`config.mk`:
```
export PLATFORM = asap7
export DESIGN_NAME = bus_arbiter
export DESIGN_NICKNAME = d
export VERILOG_FILES = /design/src/rtl/bus_arbiter.sv
export SDC_FILE = /design/constraint.sdc
export NUM_CORES = 1
export LEC_CHECK = 0
export BUFFER_PORTS_ARGS = -buffer_cell BUFx2_ASAP7_75t_R
export CORE_MARGIN = 2.5
export CORE_UTILIZATION = 25
export CORNER = TC
export DETAILED_ROUTE_END_ITERATION = 8
export MAX_ROUTING_LAYER = M5
export PLACE_DENSITY = 0.7
export SLEW_MARGIN = 30
export SYNTH_ARGS = -nofsm -noshare
export SYNTH_HDL_FRONTEND = slang
export SYNTH_SLANG_ARGS = --single-unit
```
`constraint.sdc`:
```
# times in ps, capacitances in fF
create_clock -name clk -period 290 [get_ports clk]
set_input_delay 43.5 -clock clk [delete_from_list [all_inputs] [get_ports clk]]
set_output_delay 43.5 -clock clk [all_outputs]
set_load 3 [all_outputs]
```
`src/rtl/bus_arbiter.sv`:
```
// Two-master bus arbiter: fixed priority out of idle, burst-limited handover
// between owners, and a tagged return pipeline that steers read data back to
// the master that issued the read.
module bus_arbiter #(
  parameter int unsigned WIDTH      = 32,
  parameter int unsigned RD_LATENCY = 1,
  parameter int unsigned MAX_BURST  = 4
) (
  input  logic             clk,
  input  logic             rst,
  input  logic             m0_req,
  input  logic [WIDTH-1:0] m0_addr,
  input  logic             m0_we,
  input  logic [WIDTH-1:0] m0_wdata,
  output logic             m0_gnt,
  output logic             m0_rvalid,
  output logic [WIDTH-1:0] m0_rdata,
  input  logic             m1_req,
  input  logic [WIDTH-1:0] m1_addr,
  input  logic             m1_we,
  input  logic [WIDTH-1:0] m1_wdata,
  output logic             m1_gnt,
  output logic             m1_rvalid,
  output logic [WIDTH-1:0] m1_rdata,
  output logic [WIDTH-1:0] addr,
  output logic             we,
  output logic [WIDTH-1:0] wdata,
  input  logic [WIDTH-1:0] rdata
);

  localparam int unsigned BW = $clog2(MAX_BURST) + 1;
  localparam logic [BW-1:0] BMAX = BW'(MAX_BURST - 1);

  typedef enum logic [1:0] {
    IDLE = 2'd0,
    OWN0 = 2'd1,
    OWN1 = 2'd2
  } state_t;

  state_t          r_state;
  state_t          w_state_nxt;
  logic [BW-1:0]   r_bcnt;
  logic [BW-1:0]   w_bcnt_nxt;
  logic            w_acc;
  logic            w_tag;
  logic [RD_LATENCY-1:0] r_pv;
  logic [RD_LATENCY-1:0] r_ptag;

  // State and burst counter registers
  always_ff @(posedge clk) begin
    if (rst) begin
      r_state <= IDLE;
      r_bcnt  <= '0;
    end else begin
      r_state <= w_state_nxt;
      r_bcnt  <= w_bcnt_nxt;
    end
  end

  // Grants and bus drive, decoded from the registered owner
  always_comb begin
    m0_gnt = 1'b0;
    m1_gnt = 1'b0;
    addr   = '0;
    we     = 1'b0;
    wdata  = '0;
    w_acc  = 1'b0;
    w_tag  = 1'b0;
    case (r_state)
      OWN0: begin
        m0_gnt = m0_req;
        w_acc  = m0_req;
        if (m0_req) begin
          addr  = m0_addr;
          we    = m0_we;
          wdata = m0_wdata;
        end
      end
      OWN1: begin
        m1_gnt = m1_req;
        w_acc  = m1_req;
        w_tag  = 1'b1;
        if (m1_req) begin
          addr  = m1_addr;
          we    = m1_we;
          wdata = m1_wdata;
        end
      end
      default: ;
    endcase
  end

  // Next owner and burst count
  always_comb begin
    w_state_nxt = r_state;
    w_bcnt_nxt  = r_bcnt;
    case (r_state)
      IDLE: begin
        w_bcnt_nxt = '0;
        if (m0_req)      w_state_nxt = OWN0;
        else if (m1_req) w_state_nxt = OWN1;
      end
      OWN0: begin
        if (!m0_req) begin
          w_state_nxt = m1_req ? OWN1 : IDLE;
          w_bcnt_nxt  = '0;
        end else if (m1_req && (r_bcnt == BMAX)) begin
          w_state_nxt = OWN1;
          w_bcnt_nxt  = '0;
        end else if (r_bcnt != BMAX) begin
          w_bcnt_nxt = r_bcnt + BW'(1);
        end
      end
      OWN1: begin
        if (!m1_req) begin
          w_state_nxt = m0_req ? OWN0 : IDLE;
          w_bcnt_nxt  = '0;
        end else if (m0_req && (r_bcnt == BMAX)) begin
          w_state_nxt = OWN0;
          w_bcnt_nxt  = '0;
        end else if (r_bcnt != BMAX) begin
          w_bcnt_nxt = r_bcnt + BW'(1);
        end
      end
      default: begin
        w_state_nxt = IDLE;
        w_bcnt_nxt  = '0;
      end
    endcase
  end

  // Return pipeline: one {valid, tag} stage per cycle of read latency
  always_ff @(posedge clk) begin
    if (rst) begin
      r_pv   <= '0;
      r_ptag <= '0;
    end else begin
      r_pv[0]   <= w_acc && !we;
      r_ptag[0] <= w_tag;
      for (int unsigned i = 1; i < RD_LATENCY; i++) begin
        r_pv[i]   <= r_pv[i-1];
        r_ptag[i] <= r_ptag[i-1];
      end
    end
  end

  // Steer bus read data to the tagged master
  always_comb begin
    m0_rvalid = r_pv[RD_LATENCY-1] && !r_ptag[RD_LATENCY-1];
    m1_rvalid = r_pv[RD_LATENCY-1] &&  r_ptag[RD_LATENCY-1];
    m0_rdata  = m0_rvalid ? rdata : '0;
    m1_rdata  = m1_rvalid ? rdata : '0;
  end

endmodule

```
## After elaboration in Yosys (flattened, before gate mapping)

Index checks and enable logic that the tools add are counted.

- Register bits after elaboration: 7
- Bits of input ports: 166
- Output and inout port bits: 133
- Word-level logic and storage cells: 51

- Add/sub/neg operators: 1
- Equal/unequal tests: 7
- Mux-type cells: 30
- Reductions and logical operators: 9

Operators with widths:

| kind | number |
|---|---|
| 32-bit 2-to-1 mux | 6 |
| 32-bit case mux with 2 select lines | 2 |
| 3-bit 2-to-1 mux | 5 |
| 2-bit 2-to-1 mux | 7 |
| 3-bit != test (second input constant) | 3 |
| 1-bit 2-to-1 mux | 6 |
| 2-bit case mux with 3 select lines | 1 |
| 3-bit case mux with 2 select lines | 1 |
| 1-bit logical AND | 5 |
| 1-bit case mux with 2 select lines | 2 |
| 3-bit by 1-bit adder with 3-bit output (second input constant) | 1 |
| 3-bit by 2-bit == test with 1-bit output (second input constant) | 1 |
| 3-bit by 2-bit != test with 1-bit output (second input constant) | 1 |
| 3-bit AND reduction | 1 |
| 2-bit by 1-bit == test with 1-bit output (second input constant) | 1 |
| 2-bit == test (second input constant) | 1 |
| 1-bit zero test | 2 |
| 2-bit zero test | 1 |

## Depth between registers and ports, before layout

Gate-level depths: netlist (run 1).

- Depth after elaboration: 5
- Gate-level depth with buffers: 5
- Gate-level depth less buffers: 4

## Least setup slack after synthesis (run 1)

Ideal clock, no wire load.

- Path kind: register to output
- From: register r_state[0]
- To: output port addr[0]
- Arrival: 187.0 ps
- Data required time: 246.5 ps
- Path slack: 59.5 ps
- Cell stages (with the launch flop): 6
- Buffers on the path: 2
- Cell sequence: DFFHQNx1 INVx3 AND3x4 BUFx12f BUFx6f AO22x2

- Word-level cells in the longest chain between the ends: 2
- Elaborated cells on any way between the ends: 3
- Those cells by class: eq/ne: 2; mux: 1

Ends and longest elaborated chain:

| item | RTL line | RTL |
|---|---|---|
| from (decl) | 40 | `state_t r_state;` |
| from (signal assigned) | 55 | `r_state <= w_state_nxt;` |
| 2-bit == test / 2-bit by 1-bit == test with 1-bit output (equally long branches) | 69 | `case (r_state)` |
| 32-bit case mux with 2 select lines * | 69 |  |
| to (decl) | 25 | `output logic [WIDTH-1:0] addr,` |

Every way passes the cells marked *; elsewhere a longest branch is shown, timed or not.

## Worst setup path in the final report (run 1)

- From: register r_state[0]
- To: output port addr[13]

The elaborated chain is that of the path after synthesis.

==> results of run 1 <==
## power by group through the flow
stage / clock [mW] / combinational, mW / sequential, mW
detailed placement: 0 / 0.107 / 0.0321
global placement: 0 / 0.106 / 0.0320
global route: 0.0255 / 0.113 / 0.0311
finish: 0.0244 / 0.108 / 0.0311
floorplan: 0 / 0.0476 / 0.0323
CTS: 0.0247 / 0.108 / 0.0311
## sequential cells by signal (all words and copies together) (netlist names)
register  flops
r_pv          1
r_bcnt        3
r_state       2
r_ptag        1
## per-layer routing
layer,vias to the layer above,track usage (%),share of wire (%)
M7,-,-,0
M6,0,-,0
M5,0,5.60,12
M4,141,8.44,22
M3,373,12.7,35
M2,1567,14.9,31
M1,1318,-,-
## layout make-up
cell class | count | area share (%)
Clock buffer | 4 | 0.640
Inverter | 6 | 0.672
Sequential cell | 7 | 4.48
Multi-Input combinational cell | 157 | 38.9
Tap cell | 68 | 4.35
Timing Repair Buffer | 309 | 51.0
## repair_timing
item | 4_1_cts | 5_1_grt
setup endpoints to repair | 65 | 62
pin swaps | 0 | 2
setup buffers | 2 | 0
resized for setup | 3 | 5
## worst min-delay path by stage
stage | startpoint | endpoint | slack, ps | cells past startpoint
after floorplan | m0_req | r_state[0]$_SDFFE_PP0P_ | 46 | 1
after global placement | m0_req | r_state[0]$_SDFFE_PP0P_ | 73 | 2
after detailed placement | m0_req | r_state[0]$_SDFFE_PP0P_ | 73 | 2
after CTS | m0_req | r_state[0]$_SDFFE_PP0P_ | 30 | 2
after global routing | m0_req | r_state[0]$_SDFFE_PP0P_ | 31 | 2
final | m0_req | r_state[0]$_SDFFE_PP0P_ | 31 | 2
## cells in the final DEF, fill, tap and decap left out, types with 2 or more instances in the layout
cell	instances
BUFx2	302
AO22x2	40
AND3x1	36
AND2x2	34
AO22x1	25
DFFHQNx1	7
BUFx3	5
NOR2x1	4
INVx1	4
OA211x2	3
AO21x1	3
BUFx6f	3
AND3x4	2
OR4x1	2
NAND2x1	2
BUFx12f	2
## logic make-up after synthesis
group	synth area share, %
compound gates	45.7
buf+inv	12.1
simple gates	33.2
flops	9.09
## metrics by stage
| stage | hold WS [ps] | std cells | utilization [%] |
|---|---|---|---|
| finish | 30.9 | 551 | 52.8 |
| global route | 30.9 | 551 | 52.8 |
| CTS | 30.3 | 551 | 52.6 |
| detailed placement | 72.6 | 545 | 51.9 |
| global placement | 73.3 | 545 | 51.9 |
| floorplan | 45.6 | 193 | - |
## critical path, stage by stage (launching register included)
cell	delay, ps
DFFHQNx1	70
AND3x4	39
BUFx12f	24
AO22x2	34
BUFx2	24
==> out/qor.txt, run 1 <==
Outcome -> completed
Arrival time worst endpoint -> 241 ps
Seq. cell area -> 2.04 um^2
PnR Total Power -> 163 uW
Post-Synthesis Cells -> 193
Setup Skew -> 2.25 ps
Die area -> 210 um^2
Fillers -> 485
Max cap viols -> 0
Level count of the clock H-tree -> 1
Final hold vios -> 0
Logic gate share of total power -> 66.1%
Nets -> 650
M3 Wirelength -> 531 um
DR WL/cell -> 2.79 um
Worst Setup EP -> addr[13]
Port bufs -> 298
RSZ-0062 raised after global routing -> false
Die Width -> 14.5 um
Global-route wire length before repair -> 2130 um
Yosys top cell area share -> 26.0%
Share of post-route cells with drive strength above 1 -> 82.0%
Ranking of synthesized cells by area -> AO22x2 26%, AO22x1 15%, AND3x1 14%, AND2x2 13%, DFFHQNx1 9.1%
Area post-placement -> 44.7 um^2
Clock tree buffer depth -> 2
Final Max Tran Viols -> 0
Most common cell in the netlist -> AO22x2
Most frequent cells after synthesis -> 40 x AO22x2, 36 x AND3x1, 34 x AND2x2, 25 x AO22x1, 13 x BUFx2
Post-DP HPWL -> 1410 um
Routed Antenna Nets -> 0
Clock power share -> 14.9%
Period utilization -> 98.1%
Area of the core -> 86.3 um^2
Hold WC Path Type -> in2reg
CTS tree -> done
GPL Wtd Cong -> 0.664
Lkg Pwr -> 51.3 nW
Final wirelength -> 1540 um
Synth Cell Area -> 22.5 um^2
Pwr dens -> 3590 nW/um^2
Critical Path Start Type -> register
Final TNS setup -> 0 ps
Worst VDD drop -> 1130 uV
Worst-margin pin slew -> 85.0 ps
Cell area after layout -> 45.6 um^2
Tmin final -> 285 ps
Area leader, netlist -> AO22x2
Largest net degree at the start of global routing -> 47
Vias in the first global route -> 3351
Post-synthesis sequential area ratio -> 9.09%
Ys flop type -> DFFHQNx1
Multi-input logic area -> 17.7 um^2
Internal Dissipation -> 104 uW
Crit end category -> primary output
Antenna Cells -> 0
Max frequency -> 3510 MHz
Final setup margin -> 5.41 ps
Sinks on Clock Net -> 7
Synth Register Bits -> 7
M4 wire length -> 343 um
# IOs -> 299
DRC -> 0
WS Path Type -> reg2out
Slew margin rel. -> 73.4%
DP Worst Slack -> 35.6 ps
Starting Density -> 26.0%
Iter 0 DRT Violations -> 75
Sw frac -> 36.6%
Area delta synth->final -> 103%
R2R depth -> 5
Async set-reset flop share out of synthesis -> 0%
GRT Total Usage -> 10.7%
Worst Path Required -> 247 ps
Critical path fanouts, max -> 46
Worst Setup SP -> r_state[0]$_SDFFE_PP0P_
Num rows -> 34
Cell variety after synth -> 24
Via Count -> 3399
Reg-to-Reg Start -> r_state[0]$_SDFFE_PP0P_
Avg Cell Area, Syn -> 0.116 um^2
Sequential Power Share -> 19.0%
Global route overflow -> 0
Drt pass-1 iters -> 4
CTS buffer count -> 3
Setup violation total in the final timing report -> 0
Worst-Skew Late Latency -> 38 ps
Synth warnings -> 1
Reg clk slew, reported paths -> 15 ps
Clock Tree Root -> BUFx2
RR Endpoint -> r_bcnt[1]$_SDFF_PP0_
Via/cell ratio -> 6.17
Wire length on M2 -> 472 um
Switching power total -> 59.7 uW
Cts hold-fix bufs -> 0
Reg-to-reg slack, setup -> 88 ps
Syn_nets -> 359
Die height -> 14.5 um
Note: power is estimated with default switching activity, not from simulation.
==> run 2: changes to the inputs <==
--- a/config.mk
+++ b/config.mk
@@ -7,11 +7,11 @@
 export LEC_CHECK = 0
 export BUFFER_PORTS_ARGS = -buffer_cell BUFx2_ASAP7_75t_R
 export CORE_MARGIN = 2.5
-export CORE_UTILIZATION = 25
+export CORE_UTILIZATION = 30
 export CORNER = TC
 export DETAILED_ROUTE_END_ITERATION = 8
 export MAX_ROUTING_LAYER = M5
-export PLACE_DENSITY = 0.7
+export PLACE_DENSITY = 0.82
 export SLEW_MARGIN = 30
 export SYNTH_ARGS = -nofsm -noshare
 export SYNTH_HDL_FRONTEND = slang
==> run 2 against run 1 <==
Compared with the run above:
- wire length up 3.2%
- die area down 11%
- fmax down 0.90%
- combinational power about the same
- final area down 0.35%
- critical path type unchanged
- largest power group unchanged
- highest routed layer unchanged
==> out/qor.txt, run 2 (synthesis gave the netlist of run 1 again) <==
Area of the core -> 71.9 um^2
Period utilization -> 99.0%
Sequential Power Share -> 19.0%
Area post-placement -> 44.4 um^2
Port bufs -> 298
Largest net degree at the start of global routing -> 35
Commonest non-fill, non-tap cell in the layout -> BUFx2
WS Path Type -> reg2out
Reg clk slew, reported paths -> 14 ps
Worst VDD drop -> 1350 uV
Level count of the clock H-tree -> 1
Crit-path leading delay family -> buffers and inverters
CP max stage cell -> DFFHQNx1
Critical path cell sequence -> BUFx6f, AND3x4, BUFx6f, AO22x2, BUFx2
Reg-to-reg slack, setup -> 87 ps
CTS tree -> done
Global route hottest layer -> M2
Area delta synth->final -> 102%
Worst-margin pin slew -> 81.0 ps
Die height -> 13.7 um
Pwr dens -> 3600 nW/um^2
Most frequent CP cell -> BUFx6f
Outcome -> completed
Worst-Skew Late Latency -> 37 ps
Via/cell ratio -> 6.36
DRC -> 0
Worst Path Required -> 247 ps
# IOs -> 299
Largest registers -> r_bcnt (3), r_state (2)
RSZ-0062 raised after global routing -> true
Nets -> 653
Cts hold-fix bufs -> 0
Critical Path Start Type -> register
Drt pass-1 iters -> 3
Global route overflow -> 0
Hold Startpoint -> m0_req
Num rows -> 31
Clock power share -> 14.7%
Sw frac -> 36.7%
Most flops, register -> r_bcnt
Most frequent cells in the layout -> 302 x BUFx2, 40 x AO22x2, 36 x AND3x1
GRT M2 Usage -> 15.9%
Max reg flops -> 3
Hold worst-path end -> r_state[0]$_SDFFE_PP0P_
Internal Dissipation -> 103 uW
Critical path fanouts, max -> 19
Routed Antenna Nets -> 0
Iter 0 DRT Violations -> 85
Antenna Cells -> 0
Max cap viols -> 0
Final Max Tran Viols -> 0
Sinks on Clock Net -> 7
CP peak stage delay -> 66 ps
Global-route wire length before repair -> 2120 um
Logic gate share of total power -> 66.3%
Starting Density -> 31.3%
Hold path depth -> 2
Clock Tree Root -> BUFx2
Clock tree buffer depth -> 2
Post-DP HPWL -> 1440 um
R2R depth -> 5
Final wirelength -> 1590 um
Die area -> 186 um^2
Max frequency -> 3480 MHz
M3 Use GR -> 15.0%
Tmin final -> 287 ps
Vias in the first global route -> 3349
M4 global-route usage -> 8.73%
Crit end category -> primary output
CTS buffer count -> 3
Setup Skew -> 1.75 ps
Via Count -> 3488
CP bufs+invs -> 3
GPL Wtd Cong -> 0.701
RR Endpoint -> r_bcnt[1]$_SDFF_PP0_
Arrival time worst endpoint -> 244 ps
Final hold vios -> 0
Fillers -> 425
Reg-to-Reg Start -> r_state[1]$_SDFFE_PP0P_
Switching power total -> 60.0 uW
GRT Total Usage -> 12.3%
DR WL/cell -> 2.90 um
Hold WC Path Type -> in2reg
Die Width -> 13.7 um
Final TNS setup -> 0 ps
Slew margin rel. -> 74.7%
Lkg Pwr -> 50.7 nW
Cell area after layout -> 45.4 um^2
Share of post-route cells with drive strength above 1 -> 82.1%
Setup violation total in the final timing report -> 0
==> run 2: cell count changes in the layout (fill, tap and decap cells not counted), sizes merged <==
cell,delta
AND3,+2
BUF,+1
==> run 2: how the worst max path moves through the flow <==
stage	depth (start not counted)	to	slack [ps]	start
final	5	addr[12]	3	r_state[0]$_SDFFE_PP0P_
after global routing	4	wdata[7]	-3	r_state[0]$_SDFFE_PP0P_
after CTS	4	wdata[10]	0.4	r_state[0]$_SDFFE_PP0P_
after detailed placement	4	addr[8]	16	r_state[0]$_SDFFE_PP0P_
after global placement	4	addr[0]	23	r_state[0]$_SDFFE_PP0P_
after floorplan	5	addr[0]	60	r_state[0]$_SDFFE_PP0P_
==> run 2: cell type report <==
class,count,area (um^2),area share (%)
clock buffer,4,0.292,0.642
sequential,7,2.04,4.49
multi-input combinational,159,18.0,39.7
inverter,6,0.306,0.674
timing repair buffer,310,22.9,50.5
tap,62,1.81,3.98
==> run 2: routing by layer <==
| layer | wire [um] | vias up |
|---|---|---|
| M1 | - | 1328 |
| M2 | 429 | 1582 |
| M4 | 349 | 167 |
| M6 | 0 | 0 |
| M7 | 0 | - |
| M5 | 263 | 0 |
| M3 | 544 | 411 |
==> run 2: repair_timing <==
item | CTS | global route
setup buffers | 3 | 1
cloned | 2 | 0
pin swaps | 3 | 1
setup endpoints to repair | 66 | 65
resized for setup | 1 | 0
==> run 2: through the flow <==
step | instances | setup slack, ps | power [mW] | hold slack [ps] | utilization, %
floorplan | 193 | 59.5 | 0.0798 | 45.6 | -
global placement | 538 | 22.8 | 0.137 | 71.7 | 61.8
CTS | 547 | 0.412 | 0.164 | 36.9 | 63.0
global route | 548 | -3.40 | 0.169 | 36.9 | 63.2
finish | 548 | 2.82 | 0.163 | 36.9 | 63.2
detailed placement | 538 | 16.1 | 0.138 | 72.0 | 61.8
==> run 2: power by group through the flow <==
stage                     clock network, mW  registers [mW]  logic, mW
final                                0.0240          0.0310      0.108
after global routing                 0.0249          0.0311      0.113
after CTS                            0.0239          0.0311      0.109
after detailed placement                  0          0.0321      0.106
after global placement                    0          0.0320      0.105
after floorplan                           0          0.0323     0.0476
==> run 3: changes to the inputs <==
--- a/config.mk
+++ b/config.mk
@@ -12,6 +12,7 @@
 export DETAILED_ROUTE_END_ITERATION = 8
 export MAX_ROUTING_LAYER = M5
 export PLACE_DENSITY = 0.82
+export REMOVE_ABC_BUFFERS = 1
 export SLEW_MARGIN = 30
 export SYNTH_ARGS = -nofsm -noshare
 export SYNTH_HDL_FRONTEND = slang
==> run 3 against run 2 <==
Compared with the run above:
- core utilization down 0.081 points
- largest cell class unchanged
- total power up 1.1%
- die area unchanged
- register-to-register slack worse by 3 ps
- hold slack worse by 6.7 ps
- via count up 0.54%
==> out/qor.txt, run 3 (synthesis gave the netlist of run 1 again) <==
Outcome -> completed
Iter 0 DRT Violations -> 55
CTS tree -> done
DP Worst Slack -> 13.7 ps
Slew margin rel. -> 75.9%
Reg clk slew, reported paths -> 16 ps
Via Count -> 3507
Worst-margin pin slew -> 77.1 ps
Critical Path Start Type -> register
Level count of the clock H-tree -> 1
Arrival time worst endpoint -> 239 ps
# IOs -> 299
WS Path Type -> reg2out
Clock tree buffer depth -> 2
Commonest non-fill, non-tap cell in the layout -> BUFx2
Final hold vios -> 0
Vias in the first global route -> 3452
Largest net degree at the start of global routing -> 35
Final TNS setup -> 0 ps
Max reg flops -> 3
Final Max Tran Viols -> 0
Via/cell ratio -> 6.43
Routed Antenna Nets -> 0
Antenna Cells -> 0
Worst Path Required -> 247 ps
Final setup margin -> 7.13 ps
Area delta synth->final -> 102%
CP max stage cell -> DFFHQNx2
Global-route wire length before repair -> 2360 um
DRC -> 0
Worst VDD drop -> 1090 uV
CP peak stage delay -> 66 ps
Sinks on Clock Net -> 7
Wire length on M2 -> 447 um
Die Width -> 13.7 um
Starting Density -> 31.3%
Die area -> 186 um^2
CTS buffer count -> 3
Area of the core -> 71.9 um^2
Num rows -> 31
Most frequent cells in the layout -> 302 x BUFx2, 40 x AO22x2, 36 x AND3x1
Max cap viols -> 0
Final wirelength -> 1800 um
Worst-Skew Late Latency -> 38 ps
DR WL/cell -> 3.30 um
Cts hold-fix bufs -> 0
Share of post-route cells with drive strength above 1 -> 82.4%
RSZ-0062 raised after global routing -> false
CP bufs+invs -> 2
M4 wire length -> 592 um
M3 Wirelength -> 571 um
GRT Total Usage -> 14.2%
Clock Tree Root -> BUFx2
Crit end category -> primary output
Global route overflow -> 0
Most flops, register -> r_bcnt
Crit-path leading delay family -> flip-flops
Hold WC Path Type -> in2reg
Largest registers -> r_bcnt (3), r_state (2)
Port bufs -> 298
Pwr dens -> 3640 nW/um^2
Lkg Pwr -> 50.1 nW
Setup violation total in the final timing report -> 0
GPL Wtd Cong -> 0.684
Fillers -> 400
Nets -> 650
Setup Skew -> 2.29 ps
Critical path fanouts, max -> 34
Die height -> 13.7 um
Critical path cell sequence -> INVx3, AND3x4, AO22x1, BUFx2
Post-DP HPWL -> 1600 um
Drt pass-1 iters -> 4
Tmin final -> 283 ps
Period utilization -> 97.5%
Max frequency -> 3540 MHz
==> run 3: cell types whose count changed in the layout (fill, tap and decap cells not counted) <==
cell / before / now
AND3x4: 3 / 6
BUFx6f: 3 / 0
BUFx3: 9 / 7
DFFHQNx1: 7 / 5
DFFHQNx2: 0 / 2
AND3x2: 1 / 0
INVx2: 1 / 0
INVx3: 1 / 2
==> run 3: final cells by class <==
class / count / area [um^2] / share of cell area, %
tap: 62 / 1.81 / 3.99
timing repair buffer: 305 / 22.3 / 49.2
sequential: 7 / 2.07 / 4.56
inverter: 6 / 0.321 / 0.707
multi-input combinational: 161 / 18.5 / 40.9
clock buffer: 4 / 0.292 / 0.643
==> run 3: worst paths after layout <==
check                                              from                      end  slack [ps]  cells past startpoint
worst max-delay path            r_state[0]$_SDFFE_PP0P_                 addr[25]           7                      4
worst min-delay path                             m0_req  r_state[0]$_SDFFE_PP0P_          30                      2
worst max register to register  r_state[1]$_SDFFE_PP0P_          r_pv$_SDFF_PP0_          84                      5
worst min register to register  r_state[1]$_SDFFE_PP0P_        r_ptag$_SDFF_PP0_          86                      2
==> run 3: per-layer routing <==
layer,up-vias,part of all wire (%),track usage (%)
M7,-,0,-
M6,0,0,-
M5,0,10,6.80
M4,115,33,17.2
M3,450,32,15.8
M2,1616,25,16.1
M1,1326,-,-
==> run 3: through the flow <==
stage	instances	total power, mW	hold slack (ps)	instance area, um^2	utilization (%)
floorplan	170	0.0741	45.6	20.1	-
global placement	533	0.136	72.3	43.9	61.0
detailed placement	533	0.137	72.2	43.9	61.0
CTS	544	0.165	30.3	45.3	63.0
global route	545	0.171	31.6	45.4	63.1
finish	545	0.165	30.2	45.4	63.1
==> run 3: power by group <==
part | total, mW | internal [mW] | switching [mW] | leakage, nW
sequential | 0.0313 | 0.0301 | 0.00126 | 1.66
clock | 0.0248 | 0.0139 | 0.0109 | 0.273
combinational | 0.109 | 0.0588 | 0.0503 | 48.2
total | 0.165 | 0.103 | 0.0624 | 50.1
==> run 3: what timing repair did <==
item / CTS / global route
cloned: 4 / 0
gates resized for setup: 6 / 1
hold endpoints to repair: 0 / 0
setup endpoints to repair: 67 / 58
setup buffers: 3 / 1
pin swaps: 3 / 1
